### src/rtl/syn_md_sequencer.sv
`default_nettype none
// ============================================================================
// Module      : syn_md_sequencer
// Description : Break-before-make controller for the sync-mode combiner
//               select lines (soft_d, rt_sw, sw1, sw2). Mode changes arrive
//               over a valid/ready handshake; all selects drop for a dead
//               time, the new pattern is applied, then held for a minimum
//               time before the next request is accepted.
// Revision    : 1.0 - initial release
// ============================================================================
module syn_md_sequencer #(
    parameter int DEAD_CYCLES = 16,
    parameter int HOLD_CYCLES = 100,
    parameter int CNT_W       = 16
) (
    input  logic       clk,
    input  logic       rst,
    input  logic       req_valid,
    input  logic [1:0] req_mode,
    output logic       req_ready,
    input  logic       abort,
    input  logic       soft_in,
    output logic       soft_d,
    output logic       rt_sw,
    output logic       sw1,
    output logic       sw2,
    output logic [1:0] cur_mode,
    output logic       busy
);

    typedef enum logic [1:0] {
        ST_IDLE  = 2'd0,
        ST_BREAK = 2'd1,
        ST_HOLD  = 2'd2
    } state_t;

    localparam logic [1:0] MODE_OFF  = 2'd0;
    localparam logic [1:0] MODE_SOFT = 2'd1;

    localparam logic [CNT_W-1:0] DEAD_LOAD = CNT_W'(DEAD_CYCLES - 1);
    localparam logic [CNT_W-1:0] HOLD_LOAD = CNT_W'(HOLD_CYCLES - 1);

    // Select pattern {rt_sw, sw1, sw2} for each mode
    function automatic logic [2:0] mode_pattern(input logic [1:0] m);
        case (m)
            2'd1:    mode_pattern = 3'b001;
            2'd2:    mode_pattern = 3'b110;
            2'd3:    mode_pattern = 3'b011;
            default: mode_pattern = 3'b000;
        endcase
    endfunction

    state_t           state, state_nxt;
    logic [CNT_W-1:0] cnt, cnt_nxt;
    logic [1:0]       tgt_mode, tgt_mode_nxt;
    logic [1:0]       cur_mode_nxt;
    logic [2:0]       sel, sel_nxt;
    logic             soft_d_nxt;
    logic             busy_nxt;
    logic             req_ready_nxt;

    assign rt_sw = sel[2];
    assign sw1   = sel[1];
    assign sw2   = sel[0];

    // State register and registered outputs
    always_ff @(posedge clk or posedge rst) begin
        if (rst) begin
            state     <= ST_IDLE;
            cnt       <= '0;
            tgt_mode  <= MODE_OFF;
            cur_mode  <= MODE_OFF;
            sel       <= 3'b000;
            soft_d    <= 1'b0;
            busy      <= 1'b0;
            req_ready <= 1'b1;
        end else begin
            state     <= state_nxt;
            cnt       <= cnt_nxt;
            tgt_mode  <= tgt_mode_nxt;
            cur_mode  <= cur_mode_nxt;
            sel       <= sel_nxt;
            soft_d    <= soft_d_nxt;
            busy      <= busy_nxt;
            req_ready <= req_ready_nxt;
        end
    end

    // Next-state and next-output logic; abort overrides everything
    always_comb begin
        state_nxt     = state;
        cnt_nxt       = cnt;
        tgt_mode_nxt  = tgt_mode;
        cur_mode_nxt  = cur_mode;
        sel_nxt       = sel;
        busy_nxt      = busy;
        req_ready_nxt = req_ready;

        if (abort) begin
            state_nxt     = ST_IDLE;
            cnt_nxt       = '0;
            cur_mode_nxt  = MODE_OFF;
            sel_nxt       = 3'b000;
            busy_nxt      = 1'b0;
            req_ready_nxt = 1'b1;
        end else begin
            case (state)
                ST_IDLE: begin
                    // A request for the mode already applied is simply consumed
                    if (req_valid && req_ready && (req_mode != cur_mode)) begin
                        tgt_mode_nxt  = req_mode;
                        state_nxt     = ST_BREAK;
                        cnt_nxt       = DEAD_LOAD;
                        sel_nxt       = 3'b000;
                        busy_nxt      = 1'b1;
                        req_ready_nxt = 1'b0;
                    end
                end
                ST_BREAK: begin
                    if (cnt == '0) begin
                        sel_nxt      = mode_pattern(tgt_mode);
                        cur_mode_nxt = tgt_mode;
                        cnt_nxt      = HOLD_LOAD;
                        state_nxt    = ST_HOLD;
                    end else begin
                        cnt_nxt = cnt - CNT_W'(1);
                    end
                end
                ST_HOLD: begin
                    if (cnt == '0) begin
                        state_nxt     = ST_IDLE;
                        busy_nxt      = 1'b0;
                        req_ready_nxt = 1'b1;
                    end else begin
                        cnt_nxt = cnt - CNT_W'(1);
                    end
                end
                default: begin
                    state_nxt     = ST_IDLE;
                    cnt_nxt       = '0;
                    cur_mode_nxt  = MODE_OFF;
                    sel_nxt       = 3'b000;
                    busy_nxt      = 1'b0;
                    req_ready_nxt = 1'b1;
                end
            endcase
        end

        // soft_d only carries soft_in while SOFT is actually applied, never in BREAK
        soft_d_nxt = (state_nxt != ST_BREAK) && (cur_mode_nxt == MODE_SOFT) && soft_in;
    end

endmodule
`default_nettype wire

### config.mk
export PLATFORM = ihp-sg13g2
export DESIGN_NAME = syn_md_sequencer
export DESIGN_NICKNAME = d
export VERILOG_FILES = /design/src/rtl/syn_md_sequencer.sv
export SDC_FILE = /design/constraint.sdc
export NUM_CORES = 1
export LEC_CHECK = 0
export ABC_AREA = 1
export BUFFER_PORTS_ARGS = -buffer_cell sg13g2_buf_4
export CAP_MARGIN = 10
export CORE_MARGIN = 30
export CORE_UTILIZATION = 52
export CTS_CLUSTER_SIZE = 6
export DETAILED_ROUTE_END_ITERATION = 7
export PLACE_DENSITY = 0.76
export SLEW_MARGIN = 5
export SYNTH_ARGS = -nofsm -noshare
export SYNTH_HDL_FRONTEND = slang
export SYNTH_SLANG_ARGS = --single-unit
### constraint.sdc
create_clock -name clk -period 1.75 [get_ports clk]
set_input_delay 0.2625 -clock clk [delete_from_list [all_inputs] [get_ports clk]]
set_output_delay 0.2625 -clock clk [all_outputs]
set_load 0.02 [all_outputs]
# After elaboration in Yosys (flattened, before gate mapping)
# Cells that the tools add are included.
dict set report word_totals {
  reg_bits 28
  inputBits 7
  output_inout_bits 8
  word_cells 61
}
dict set report classes {
  addsub 1
  n_eq_ne 14
  n_mux 26
  bitwise_logic 1
  reduce_logical 11
}
# op count
set op_table {}
lappend op_table {{16-bit two-way mux} 4}
lappend op_table {{16-bit case mux with 3 select lines} 1}
lappend op_table {{3-bit case mux with 3 select lines} 2}
lappend op_table {{16-bit zero test} 1}
lappend op_table {{16-bit by 1-bit subtractor with 16-bit output (second input constant)} 1}
lappend op_table {{2-bit two-way mux} 6}
lappend op_table {{3-bit inequality test (second input constant)} 4}
lappend op_table {{3-bit two-way mux} 3}
lappend op_table {{3-bit AND reduction} 3}
lappend op_table {{2-bit by 1-bit equality test with 1-bit output (second input constant)} 3}
lappend op_table {{2-bit equality test (second input constant)} 3}
lappend op_table {{1-bit two-way mux} 6}
lappend op_table {{1-bit case mux with 3 select lines} 2}
lappend op_table {{2-bit case mux with 3 select lines} 1}
lappend op_table {{1-bit logical AND} 4}
lappend op_table {{2-bit inequality test (second input constant)} 2}
lappend op_table {{2-bit case mux with 2 select lines} 1}
lappend op_table {{2-bit zero test} 1}
lappend op_table {{2-bit by 1-bit inequality test with 1-bit output (second input constant)} 1}
lappend op_table {{2-bit inequality test} 1}
lappend op_table {{2-bit AND reduction} 1}
lappend op_table {{2-bit OR reduction} 1}
lappend op_table {{1-bit NOT} 1}

# Logic depth before layout (Yosys ltp)
# Gate-level depths: netlist of the first run.
dict set report depth {
  depth_word 8
  ltp_mapped 13
  mapped_depth_nobuf 12
}

# Worst setup path before layout of the first run
# Ideal clock, no wire load.
dict set report synth_path {
  kind {flip-flop to flip-flop}
  startpoint {register cnt[0]}
  endpoint {register sel[0]}
  setup_time_ns 0.127
  arrival_time_ns 1.631
  required_time_ns 1.623
  path_slack_ns -0.008
  path_stages_with_launch 13
  path_buffers 1
  synth_period_minus_slack_ns 1.758
  path_cell_list {dfrbpq_1 -> nor2_2 -> nand4_1 -> nor3_2 -> nand4_1 -> nor3_2 -> nand4_1 -> buf_4 -> nand2_2 -> nand2_2 -> nor2_2 -> inv_2 -> o21ai_1}
}
dict set report synth_between {
  elab_chain_len 3
}
# item line
set synth_lines {}
lappend synth_lines {{from (decl)} 54} ;# logic [CNT_W-1:0] cnt, cnt_nxt;
lappend synth_lines {{from (signal assigned)} 79} ;# cnt <= cnt_nxt;
lappend synth_lines {{16-bit zero test} 120} ;# if (cnt == '0) begin
lappend synth_lines {{3-bit inequality test (no line)} -}
lappend synth_lines {{3-bit AND reduction (no line)} -}
lappend synth_lines {{to (signal assigned)} 82} ;# sel <= sel_nxt;
lappend synth_lines {{to (decl)} 57} ;# logic [2:0] sel, sel_nxt;
# Every way passes these cells.
# A chain may end at the register's enable or synchronous reset.

# Worst setup path in the final report of the first run
dict set report layout_path {
  startpoint {register cnt[1]}
  endpoint {register cnt[13]}
}
dict set report layout_between {
  elab_chain_len 4
  word_cells_on_any_way 8
  cone_classes {add/sub (1); eq/ne (1); mux (4); reduce/logical (2)}
}
# item line
set layout_lines {}
lappend layout_lines {{16-bit by 1-bit subtractor with 16-bit output or 16-bit zero test (tied branches)} -}
lappend layout_lines {{16-bit two-way mux (on tied branches)} {130, 120}}
lappend layout_lines {{16-bit case mux with 3 select lines} 107} ;# case (state)
lappend layout_lines {{16-bit two-way mux} 99} ;# if (abort) begin
# Several ways; a longest one is shown, not always the timed one. The select of a mux whose other input is x is not followed.

==> impl_metrics.json, run 1 <==
{
  "cp_data_arrival_time_ns": 1.75,
  "die_w_um": 131.0,
  "cts_hold_repair.buffers": 0,
  "maximum_vdd_drop_uv": 7781,
  "tapCellCount": 0,
  "worst-r2r-setup-slack_ns": 0.07,
  "reg2reg_from": "cnt[1]",
  "synth_sequential_area_ratio_pct": 52.36,
  "areaGrowthSynthToFinish_pct": 16.34,
  "post-place-cells": 195,
  "timing.final.setup_violations": 0,
  "cts_inserted_buffers": 5,
  "fanout_violations": 0,
  "std_cell_core_area_mm2": 0.004801,
  "design.die.area_mm2": 0.01716,
  "dp.final_hpwl_um": 3509,
  "grt_max_degree": 9,
  "min_delay_path_depth": 2,
  "yosys.cell_types.count": 22,
  "max_freq_mhz": 595.7,
  "maxSlewViolCount": 0,
  "tritoncts_clock_tree": "done",
  "post_route_cells_drive_above_1_share_pct": 17.70,
  "rsz0062_at_grt": "true",
  "drt_first_iter_violations": 77,
  "numClockSinks": 28,
  "syn-mean-instance-area_um2": 15.32,
  "syn-instance-count": 171,
  "n_antenna_cell": 0,
  "global_route_wire_length_before_repair_um": 7063,
  "min_path_type": "in -> reg",
  "status": "completed",
  "gr-total-overflow": 0,
  "cp-start-kind": "register",
  "hold_viol_final": 0,
  "min_delay_src": "abort",
  "clock_tree.root_cell": "sg13g2_buf_4",
  "slew_worst_pin_ns": 0.2839,
  "ant_nets": 0,
  "fin_crit_ns": 1.679,
  "worstReg2RegEnd": "cnt[13]",
  "worst_setup_path_end_kind": "register",
  "final_nets": 215,
  "ff2ff_path_depth": 12,
  "worst_clock_skew_ns": 0.006526,
  "timing.setup.critical_path_class": "reg -> reg",
  "yosys_register_bits": 28,
  "fp-row-count": 18,
  "grt_pass1_vias": 1219,
  "critical_path_peak_fanout": 6,
  "die_height_um": 131.0,
  "fill_cells": 261,
  "initial_antenna_violation_count": 0,
  "wl_per_cell_um": 21.49,
  "clk_latency_ns": 0.20,
  "gp_congestion": 0.4795,
  "routed_wl_um": 4492,
  "hold_path_end": "cur_mode[1]",
  "ctsLongestPathBuffers": 2,
  "power.density_mw_per_mm2": 756.3,
  "worst_setup_hold_path_clk_slew_ns": 0.05,
  "warning_count_from_the_yosys_run": 1,
  "viasPerCell": 5.785,
  "synth_area_mm2": 0.002620,
  "drtPass1Iterations": 4,
  "mappedNetlistNets": 178,
  "p_leak_nw": 123.2,
  "crit_required_ns": 1.82,
  "drv_cap": 0,
  "port_buffer_count": 14,
  "initial_core_utilization_pct": 54.57,
  "final-instance-count-excl-fill": 209,
  "routed-via-count": 1209,
  "track_usage_pct": 3.640,
  "drc": 0,
  "fin_util_pct": 63.49,
  "number_of_levels_in_the_clock_h_tree": 2,
  "finalCritPeriodShare_pct": 95.92,
  "num_io_pins": 15,
  "slew_headroom_pct": 88.68
}
[layout make-up]
class	count	area, um^2	share of cell area, %
Multi-Input combinational cell	114	1080	35.42
Inverter	26	143.3	4.702
Sequential cell	28	1375	45.12
Clock buffer	8	94.35	3.095
Timing Repair Buffer	33	355.6	11.67
[worst max-delay path: stages, from the launching register on]
cell and delay [ns]:
sg13g2_dfrbpq_2 0.20, sg13g2_nor2_2 0.08, sg13g2_nand4_1 0.16, sg13g2_nor3_2 0.13
sg13g2_nand4_1 0.16, sg13g2_nor3_2 0.14, sg13g2_nand4_1 0.10, sg13g2_buf_2 0.12
sg13g2_inv_1 0.08, sg13g2_a21oi_2 0.13, sg13g2_buf_2 0.13, sg13g2_nand3_1 0.05
sg13g2_o21ai_1 0.06
[what timing repair did]
action	CTS	global route
setup endpoints to repair	4	16
hold endpoints to repair	0	0
pin swaps	1	9
resized for setup	0	9
setup buffers	2	4
[Yosys cell counts, drive strengths merged]
cell type  number  area [um^2]
o21ai          23        208.7
xor2            1        14.52
nand2          31        232.2
nor3            4        50.80
a22oi           1        10.85
buf             3        36.29
nand2b          3        27.22
dfrbpq         28         1372
a21oi          12        114.3
nand3          13        117.9
inv            26        143.3
nor2            5        43.55
nor2b           9        81.65
xnor2           8        116.1
nand4           3        32.66
mux2            1        18.14
[cell families after synthesis]
| kind of cell | after synthesis | share of synthesized area [%] |
|---|---|---|
| flops | 28 | 52.36 |
| mux | 1 | 0.6925 |
| xor+xnor | 9 | 4.986 |
| buf+inv | 29 | 6.856 |
| simple gates | 68 | 22.37 |
| compound gates | 36 | 12.74 |
[layer usage]
metal	vias up	wire, um	track usage, %
Metal1	648	-	-
Metal2	549	2510	9.177
Metal3	12	1922	5.768
Metal4	0	58	0
Metal5	-	0	0
[flip-flops by register name, summed over array words and instances, names as in the netlist]
signal and count:
busy 1, soft_d 1, cnt 16, sel 3, state 2, tgt_mode 2, req_ready 1, cur_mode 2
[through the flow]
step | total power, mW | setup slack [ns] | instance area, um^2 | hold WS, ns | setup TNS [ns]
floorplan | 1.757 | -0.0003778 | 2622 | 0.2790 | -0.0003778
global placement | 1.942 | 0.1096 | 2883 | 0.2859 | 0
detailed placement | 1.972 | 0.004964 | 2883 | 0.2950 | 0
CTS | 2.251 | 0.1003 | 2994 | 0.2146 | 0
global route | 2.434 | -0.05934 | 3048 | 0.2154 | -0.7009
finish | 2.305 | 0.07136 | 3048 | 0.2247 | 0
[where the power goes]
part,internal [mW],switching (mW)
combinational,0.355,0.508
clock,0.125,0.133
sequential,1.11,0.0781
[worst max path at each step]
| stage | from | endpoint | slack, ns | cells after the start |
|---|---|---|---|---|
| detailed placement | cnt[0] | cnt[8] | 0.005 | 10 |
| global route | cnt[1] | sel[0] | -0.06 | 13 |
| finish | cnt[1] | cnt[13] | 0.07 | 12 |
| global placement | cnt[0] | cnt[8] | 0.11 | 11 |
| floorplan | cnt[0] | sel[0] | -0.0004 | 12 |
| CTS | cnt[1] | cnt[13] | 0.10 | 13 |
[cells in the final DEF (no fill, tap or decap), types with 8 or more instances in the layout]
master / n
sg13g2_nand2_1: 26
sg13g2_dfrbpq_1: 26
sg13g2_inv_1: 25
sg13g2_o21ai_1: 23
sg13g2_buf_4: 20
sg13g2_buf_1: 17
sg13g2_nand3_1: 13
sg13g2_a21oi_1: 11
sg13g2_nor2b_1: 9
sg13g2_xnor2_1: 8
Note: power is estimated with default switching activity, not from simulation.
==> run 2: changes to the inputs <==
- CORE_UTILIZATION: 52 -> 30
- PLACE_DENSITY: 0.76 -> unset
- REMOVE_ABC_BUFFERS: unset -> 1
==> impl_metrics.json, run 2 (synthesis gave the netlist of run 1 again) <==
{
  "min_path_type": "in -> reg",
  "max_freq_mhz": 629.9,
  "grt_pass1_vias": 1146,
  "die_height_um": 153.5,
  "std_cell_core_area_mm2": 0.008448,
  "slew_worst_pin_ns": 0.2675,
  "port_buffer_count": 14,
  "fin_crit_ns": 1.588,
  "track_usage_pct": 2.447,
  "design.die.area_mm2": 0.02355,
  "layout.cells.most_common_list": "27 x sg13g2_nand2_1, 26 x sg13g2_dfrbpq_1, 24 x sg13g2_inv_1",
  "drt_first_iter_violations": 57,
  "tapCellCount": 0,
  "tritoncts_clock_tree": "done",
  "initial_core_utilization_pct": 31.01,
  "comb_power_share_pct": 37.2,
  "areaGrowthSynthToFinish_pct": 15.93,
  "drc": 0,
  "p_leak_nw": 351.9,
  "dp.final_hpwl_um": 3288,
  "groute.layer.metal3.usage_pct": 4.386,
  "hold_viol_final": 0,
  "post_route_cells_drive_above_1_share_pct": 19.42,
  "worst_clock_skew_ns": 0.004469,
  "critical_path_peak_fanout": 8,
  "final_nets": 215,
  "slew_headroom_pct": 89.33,
  "cp_data_arrival_time_ns": 1.66,
  "wl_per_cell_um": 20.23,
  "ctsLongestPathBuffers": 2,
  "worst_setup_hold_path_clk_slew_ns": 0.05,
  "status": "completed",
  "pwr-share-clk_pct": 10.5,
  "seq_power_share_pct": 52.3,
  "timing.final.setup_violations": 0,
  "final-instance-count-excl-fill": 206,
  "sw_frac_of_total_pct": 30.18,
  "internal_power_mw": 1.573,
  "maximum_vdd_drop_uv": 11800,
  "n_antenna_cell": 0,
  "post-place-cells": 195,
  "global_route_wire_length_before_repair_um": 6451,
  "crit_required_ns": 1.82,
  "rsz0062_at_grt": "true",
  "cp-start-kind": "register",
  "timing.setup.critical_path_class": "reg -> reg",
  "drv_cap": 0,
  "die_w_um": 153.5,
  "routed-via-count": 1159,
  "number_of_levels_in_the_clock_h_tree": 2,
  "initial_antenna_violation_count": 0,
  "drtPass1Iterations": 4,
  "grt.busiest_layer": "Metal2",
  "num_io_pins": 15,
  "gr_layer_usage_metal4_pct": 0,
  "maxSlewViolCount": 0,
  "numClockSinks": 28,
  "clk_latency_ns": 0.20,
  "ant_nets": 0,
  "gp_congestion": 0.4829,
  "power.density_mw_per_mm2": 741.8,
  "final_common_cell": "sg13g2_nand2_1",
  "largest_registers_in_the_final_layout": "cnt (16), sel (3)",
  "largest_register_ffs": 16,
  "grt_max_degree": 9,
  "finalSetupTns_ns": 0,
  "grtUsagemetal2_pct": 5.510,
  "cts_inserted_buffers": 5,
  "clock_tree.root_cell": "sg13g2_buf_4",
  "gr-total-overflow": 0,
  "registers.top_by_ff_count": "cnt",
  "viasPerCell": 5.626,
  "finalCritPeriodShare_pct": 90.72,
  "switching_power_uw": 680.0,
  "worst_setup_path_end_kind": "register",
  "fanout_violations": 0,
  "fp-row-count": 24,
  "routed_wl_um": 4167
}
## run 2: changes by cell type in the layout (fill, tap and decap cells not counted)
cell            previous run  this run
sg13g2_buf_4              20        21
sg13g2_inv_2               1         2
sg13g2_nand2_1            26        27
sg13g2_inv_1              25        24
sg13g2_nor2_1              3         2
sg13g2_nand2_2             5         4
sg13g2_buf_2               4         5
sg13g2_buf_1              17        12
sg13g2_nor2_2              2         3
## run 2: stage by stage
step | hold slack, ns | total power, mW | cell area (um^2) | util, % | setup slack (ns)
global route | 0.1891 | 2.399 | 3037 | 35.95 | -0.03227
floorplan | 0.2790 | 1.720 | 2584 | - | -0.2159
finish | 0.2010 | 2.253 | 3037 | 35.95 | 0.1625
global placement | 0.2832 | 1.944 | 2883 | 34.13 | 0.1155
detailed placement | 0.2854 | 1.956 | 2883 | 34.13 | 0.07668
CTS | 0.1964 | 2.191 | 2956 | 34.99 | 0.05640
## run 2: worst max-delay path, cell delays in order (launching register included)
cell and delay [ns]:
sg13g2_dfrbpq_2 0.20, sg13g2_nor2_2 0.08, sg13g2_nand4_1 0.17, sg13g2_nor3_2 0.13, sg13g2_nand4_1 0.15, sg13g2_nor3_2 0.13
sg13g2_nand4_1 0.11, sg13g2_buf_2 0.12, sg13g2_o21ai_1 0.11, sg13g2_buf_4 0.14, sg13g2_a21oi_1 0.07, sg13g2_o21ai_1 0.05
## run 2: layer usage
| metal | routed length (um) | part of all wire, % |
|---|---|---|
| Metal2 | 2265 | 54 |
| Metal5 | 0 | 0 |
| Metal4 | 70 | 1.7 |
| Metal3 | 1832 | 44 |
## run 2: layout make-up
type	instances	area, um^2
fill	548	5411
sequential	28	1375
multi-input combinational	114	1080
timing repair buffer	33	364.7
inverter	26	145.2
clock buffer	5	72.58
## run 2: repair_timing
action	4_1_cts	5_1_grt
endpoints found under the setup margin	0	17
setup buffers	0	6
resized for setup	0	14
hold buffers	0	0
## run 2: path summary, 6_finish.rpt
kind,start,to,slack [ns],cells past startpoint
worst max-delay path,cnt[1],cnt[3],0.16,11
max in group asynchronous,rst,soft_d,1.00,4
worst max register to register,cnt[1],cnt[3],0.16,11
worst min-delay path,abort,cur_mode[1],0.20,2
worst min register to register,sel[2],sel[2],0.30,2
min in group asynchronous,rst,cnt[5],0.35,2
## run 2: power groups by stage
stage | Sequential, mW | Clock (mW) | Combinational (mW)
after detailed placement | 1.19 | 0 | 0.769
final | 1.18 | 0.236 | 0.839
after floorplan | 1.19 | 0 | 0.531
after global placement | 1.19 | 0 | 0.758
after CTS | 1.17 | 0.245 | 0.774
after global routing | 1.19 | 0.269 | 0.938
==> run 3: changes to the inputs <==
- CORE_UTILIZATION: 30 -> 45
- PLACE_DENSITY: unset -> 0.68
==> impl_metrics.json, run 3 (synthesis gave the netlist of run 1 again) <==
{
  "n_antenna_cell": 0,
  "numClockSinks": 28,
  "largest_registers_in_the_final_layout": "cnt (16), sel (3)",
  "min_path_type": "in -> reg",
  "fin_crit_ns": 1.665,
  "post_route_cells_drive_above_1_share_pct": 17.22,
  "crit_required_ns": 1.81,
  "min_delay_src": "abort",
  "final_common_cell": "sg13g2_nand2_1",
  "layout.cells.most_common_list": "29 x sg13g2_nand2_1, 26 x sg13g2_dfrbpq_1, 24 x sg13g2_inv_1",
  "maxSlewViolCount": 0,
  "global_route_wire_length_before_repair_um": 7113,
  "final_nets": 218,
  "grt_max_degree": 9,
  "ant_nets": 0,
  "die_w_um": 136.3,
  "clk_latency_ns": 0.19,
  "drc": 0,
  "registers.top_by_ff_count": "cnt",
  "switching_power_uw": 708.6,
  "hold_viol_final": 0,
  "sw_frac_of_total_pct": 30.97,
  "cp-start-kind": "register",
  "viasPerCell": 5.885,
  "die_height_um": 136.3,
  "cts_hold_repair.buffers": 0,
  "fanout_violations": 0,
  "finalCritPeriodShare_pct": 95.12,
  "slew_headroom_pct": 88.19,
  "gr-total-overflow": 0,
  "p_leak_nw": 179.7,
  "worst_setup_hold_path_clk_slew_ns": 0.05,
  "worstReg2RegEnd": "sel[0]",
  "initial_antenna_violation_count": 0,
  "std_cell_core_area_mm2": 0.005734,
  "hold_path_end": "cur_mode[1]",
  "timing.setup.critical_path_class": "reg -> reg",
  "drtPass1Iterations": 4,
  "cp_data_arrival_time_ns": 1.73,
  "grt_pass1_vias": 1202,
  "drv_cap": 0,
  "slew_worst_pin_ns": 0.2961,
  "maximum_vdd_drop_uv": 5315,
  "port_buffer_count": 14,
  "min_delay_path_depth": 2,
  "seq_power_share_pct": 51.5,
  "design.die.area_mm2": 0.01858,
  "number_of_levels_in_the_clock_h_tree": 2,
  "status": "completed",
  "power.density_mw_per_mm2": 752.5,
  "largest_register_ffs": 16,
  "timing.final.setup_violations": 0,
  "post-route-worst-setup-slack_ns": 0.08546,
  "rsz0062_at_grt": "true",
  "setup.worst_path.start": "cnt[1]",
  "initial_core_utilization_pct": 45.70,
  "max_freq_mhz": 600.8,
  "track_usage_pct": 3.470,
  "ff2ff_path_depth": 13,
  "clock_tree.root_cell": "sg13g2_buf_4",
  "cts_inserted_buffers": 5,
  "gp_congestion": 0.4724,
  "routed-via-count": 1230,
  "pwr-share-clk_pct": 10.2,
  "detailedPlace.worstSlack_ns": 0.01764,
  "drt_first_iter_violations": 85,
  "tritoncts_clock_tree": "done",
  "areaGrowthSynthToFinish_pct": 16.07,
  "ctsLongestPathBuffers": 2,
  "final.hold.worst_slack_ns": 0.2100,
  "critical_path_peak_fanout": 4,
  "wl_per_cell_um": 22.31,
  "tapCellCount": 0,
  "worst_clock_skew_ns": 0.004164,
  "internal_power_mw": 1.580,
  "fp-row-count": 20,
  "routed_wl_um": 4662,
  "worst_setup_path_end_kind": "register",
  "comb_power_share_pct": 38.3,
  "reg2reg_from": "cnt[1]",
  "worst-r2r-setup-slack_ns": 0.09,
  "dp.final_hpwl_um": 3487,
  "num_io_pins": 15
}
==> run 3: cell types whose count changed in the layout (fill, tap and decap cells not counted), sizes merged <==
cell  previous run  this run
buf             38        41
==> run 3: layout make-up <==
class | instances | area (um^2)
Clock buffer | 5 | 72.58
Fill cell | 339 | 2693
Inverter | 26 | 145.2
Multi-Input combinational cell | 114 | 1069
Sequential cell | 28 | 1375
Timing Repair Buffer | 36 | 379.2
==> run 3: power by group through the flow <==
stage	sequential (mW)	clock, mW	combinational, mW
after floorplan	1.19	0	0.531
after detailed placement	1.19	0	0.775
after global placement	1.19	0	0.753
after global routing	1.19	0.259	0.967
final	1.18	0.233	0.876
after CTS	1.18	0.243	0.792
==> run 3: worst max path at each step <==
stage / end / slack [ns] / depth (start not counted)
2_1_floorplan: cnt[2] / -0.22 / 9
3_3_place_gp: cnt[7] / 0.11 / 10
3_5_place_dp: cnt[7] / 0.02 / 10
4_1_cts: cnt[7] / 0.03 / 10
5_1_grt: sel[0] / -0.07 / 13
6_report: sel[0] / 0.09 / 13
==> run 3: per-stage QoR <==
stage / total power [mW] / util [%] / setup TNS [ns] / area (um^2) / cells
after floorplan: 1.720 / - / -3.009 / 2584 / 168
after global placement: 1.940 / 50.13 / 0 / 2874 / 194
after detailed placement: 1.968 / 50.13 / 0 / 2874 / 194
after CTS: 2.215 / 51.52 / 0 / 2954 / 200
after global routing: 2.415 / 53.04 / -0.8216 / 3041 / 209
final: 2.288 / 53.04 / 0 / 3041 / 209
==> run 3: routing by layer <==
layer	global-route usage (%)	vias up	routed length, um
Metal5	0	-	0
Metal4	0	0	116
Metal3	5.369	27	1892
Metal2	8.929	551	2653
Metal1	-	652	-
==> run 3: repair_timing <==
item	in CTS	in global routing
pin swaps	1	7
setup endpoints to repair	1	23
setup buffers	1	9
resized for setup	0	9
==> run 3: critical path, stage by stage (launching register included) <==
cell	delay [ns]
sg13g2_dfrbpq_2	0.20
sg13g2_nor2_2	0.08
sg13g2_nand4_1	0.17
sg13g2_nor3_2	0.13
sg13g2_nand4_1	0.15
sg13g2_nor3_2	0.13
sg13g2_nand4_1	0.11
sg13g2_buf_2	0.12
sg13g2_buf_2	0.08
sg13g2_nand2_2	0.04
sg13g2_nand2_2	0.08
sg13g2_nor2_2	0.11
sg13g2_inv_2	0.05
sg13g2_o21ai_1	0.09
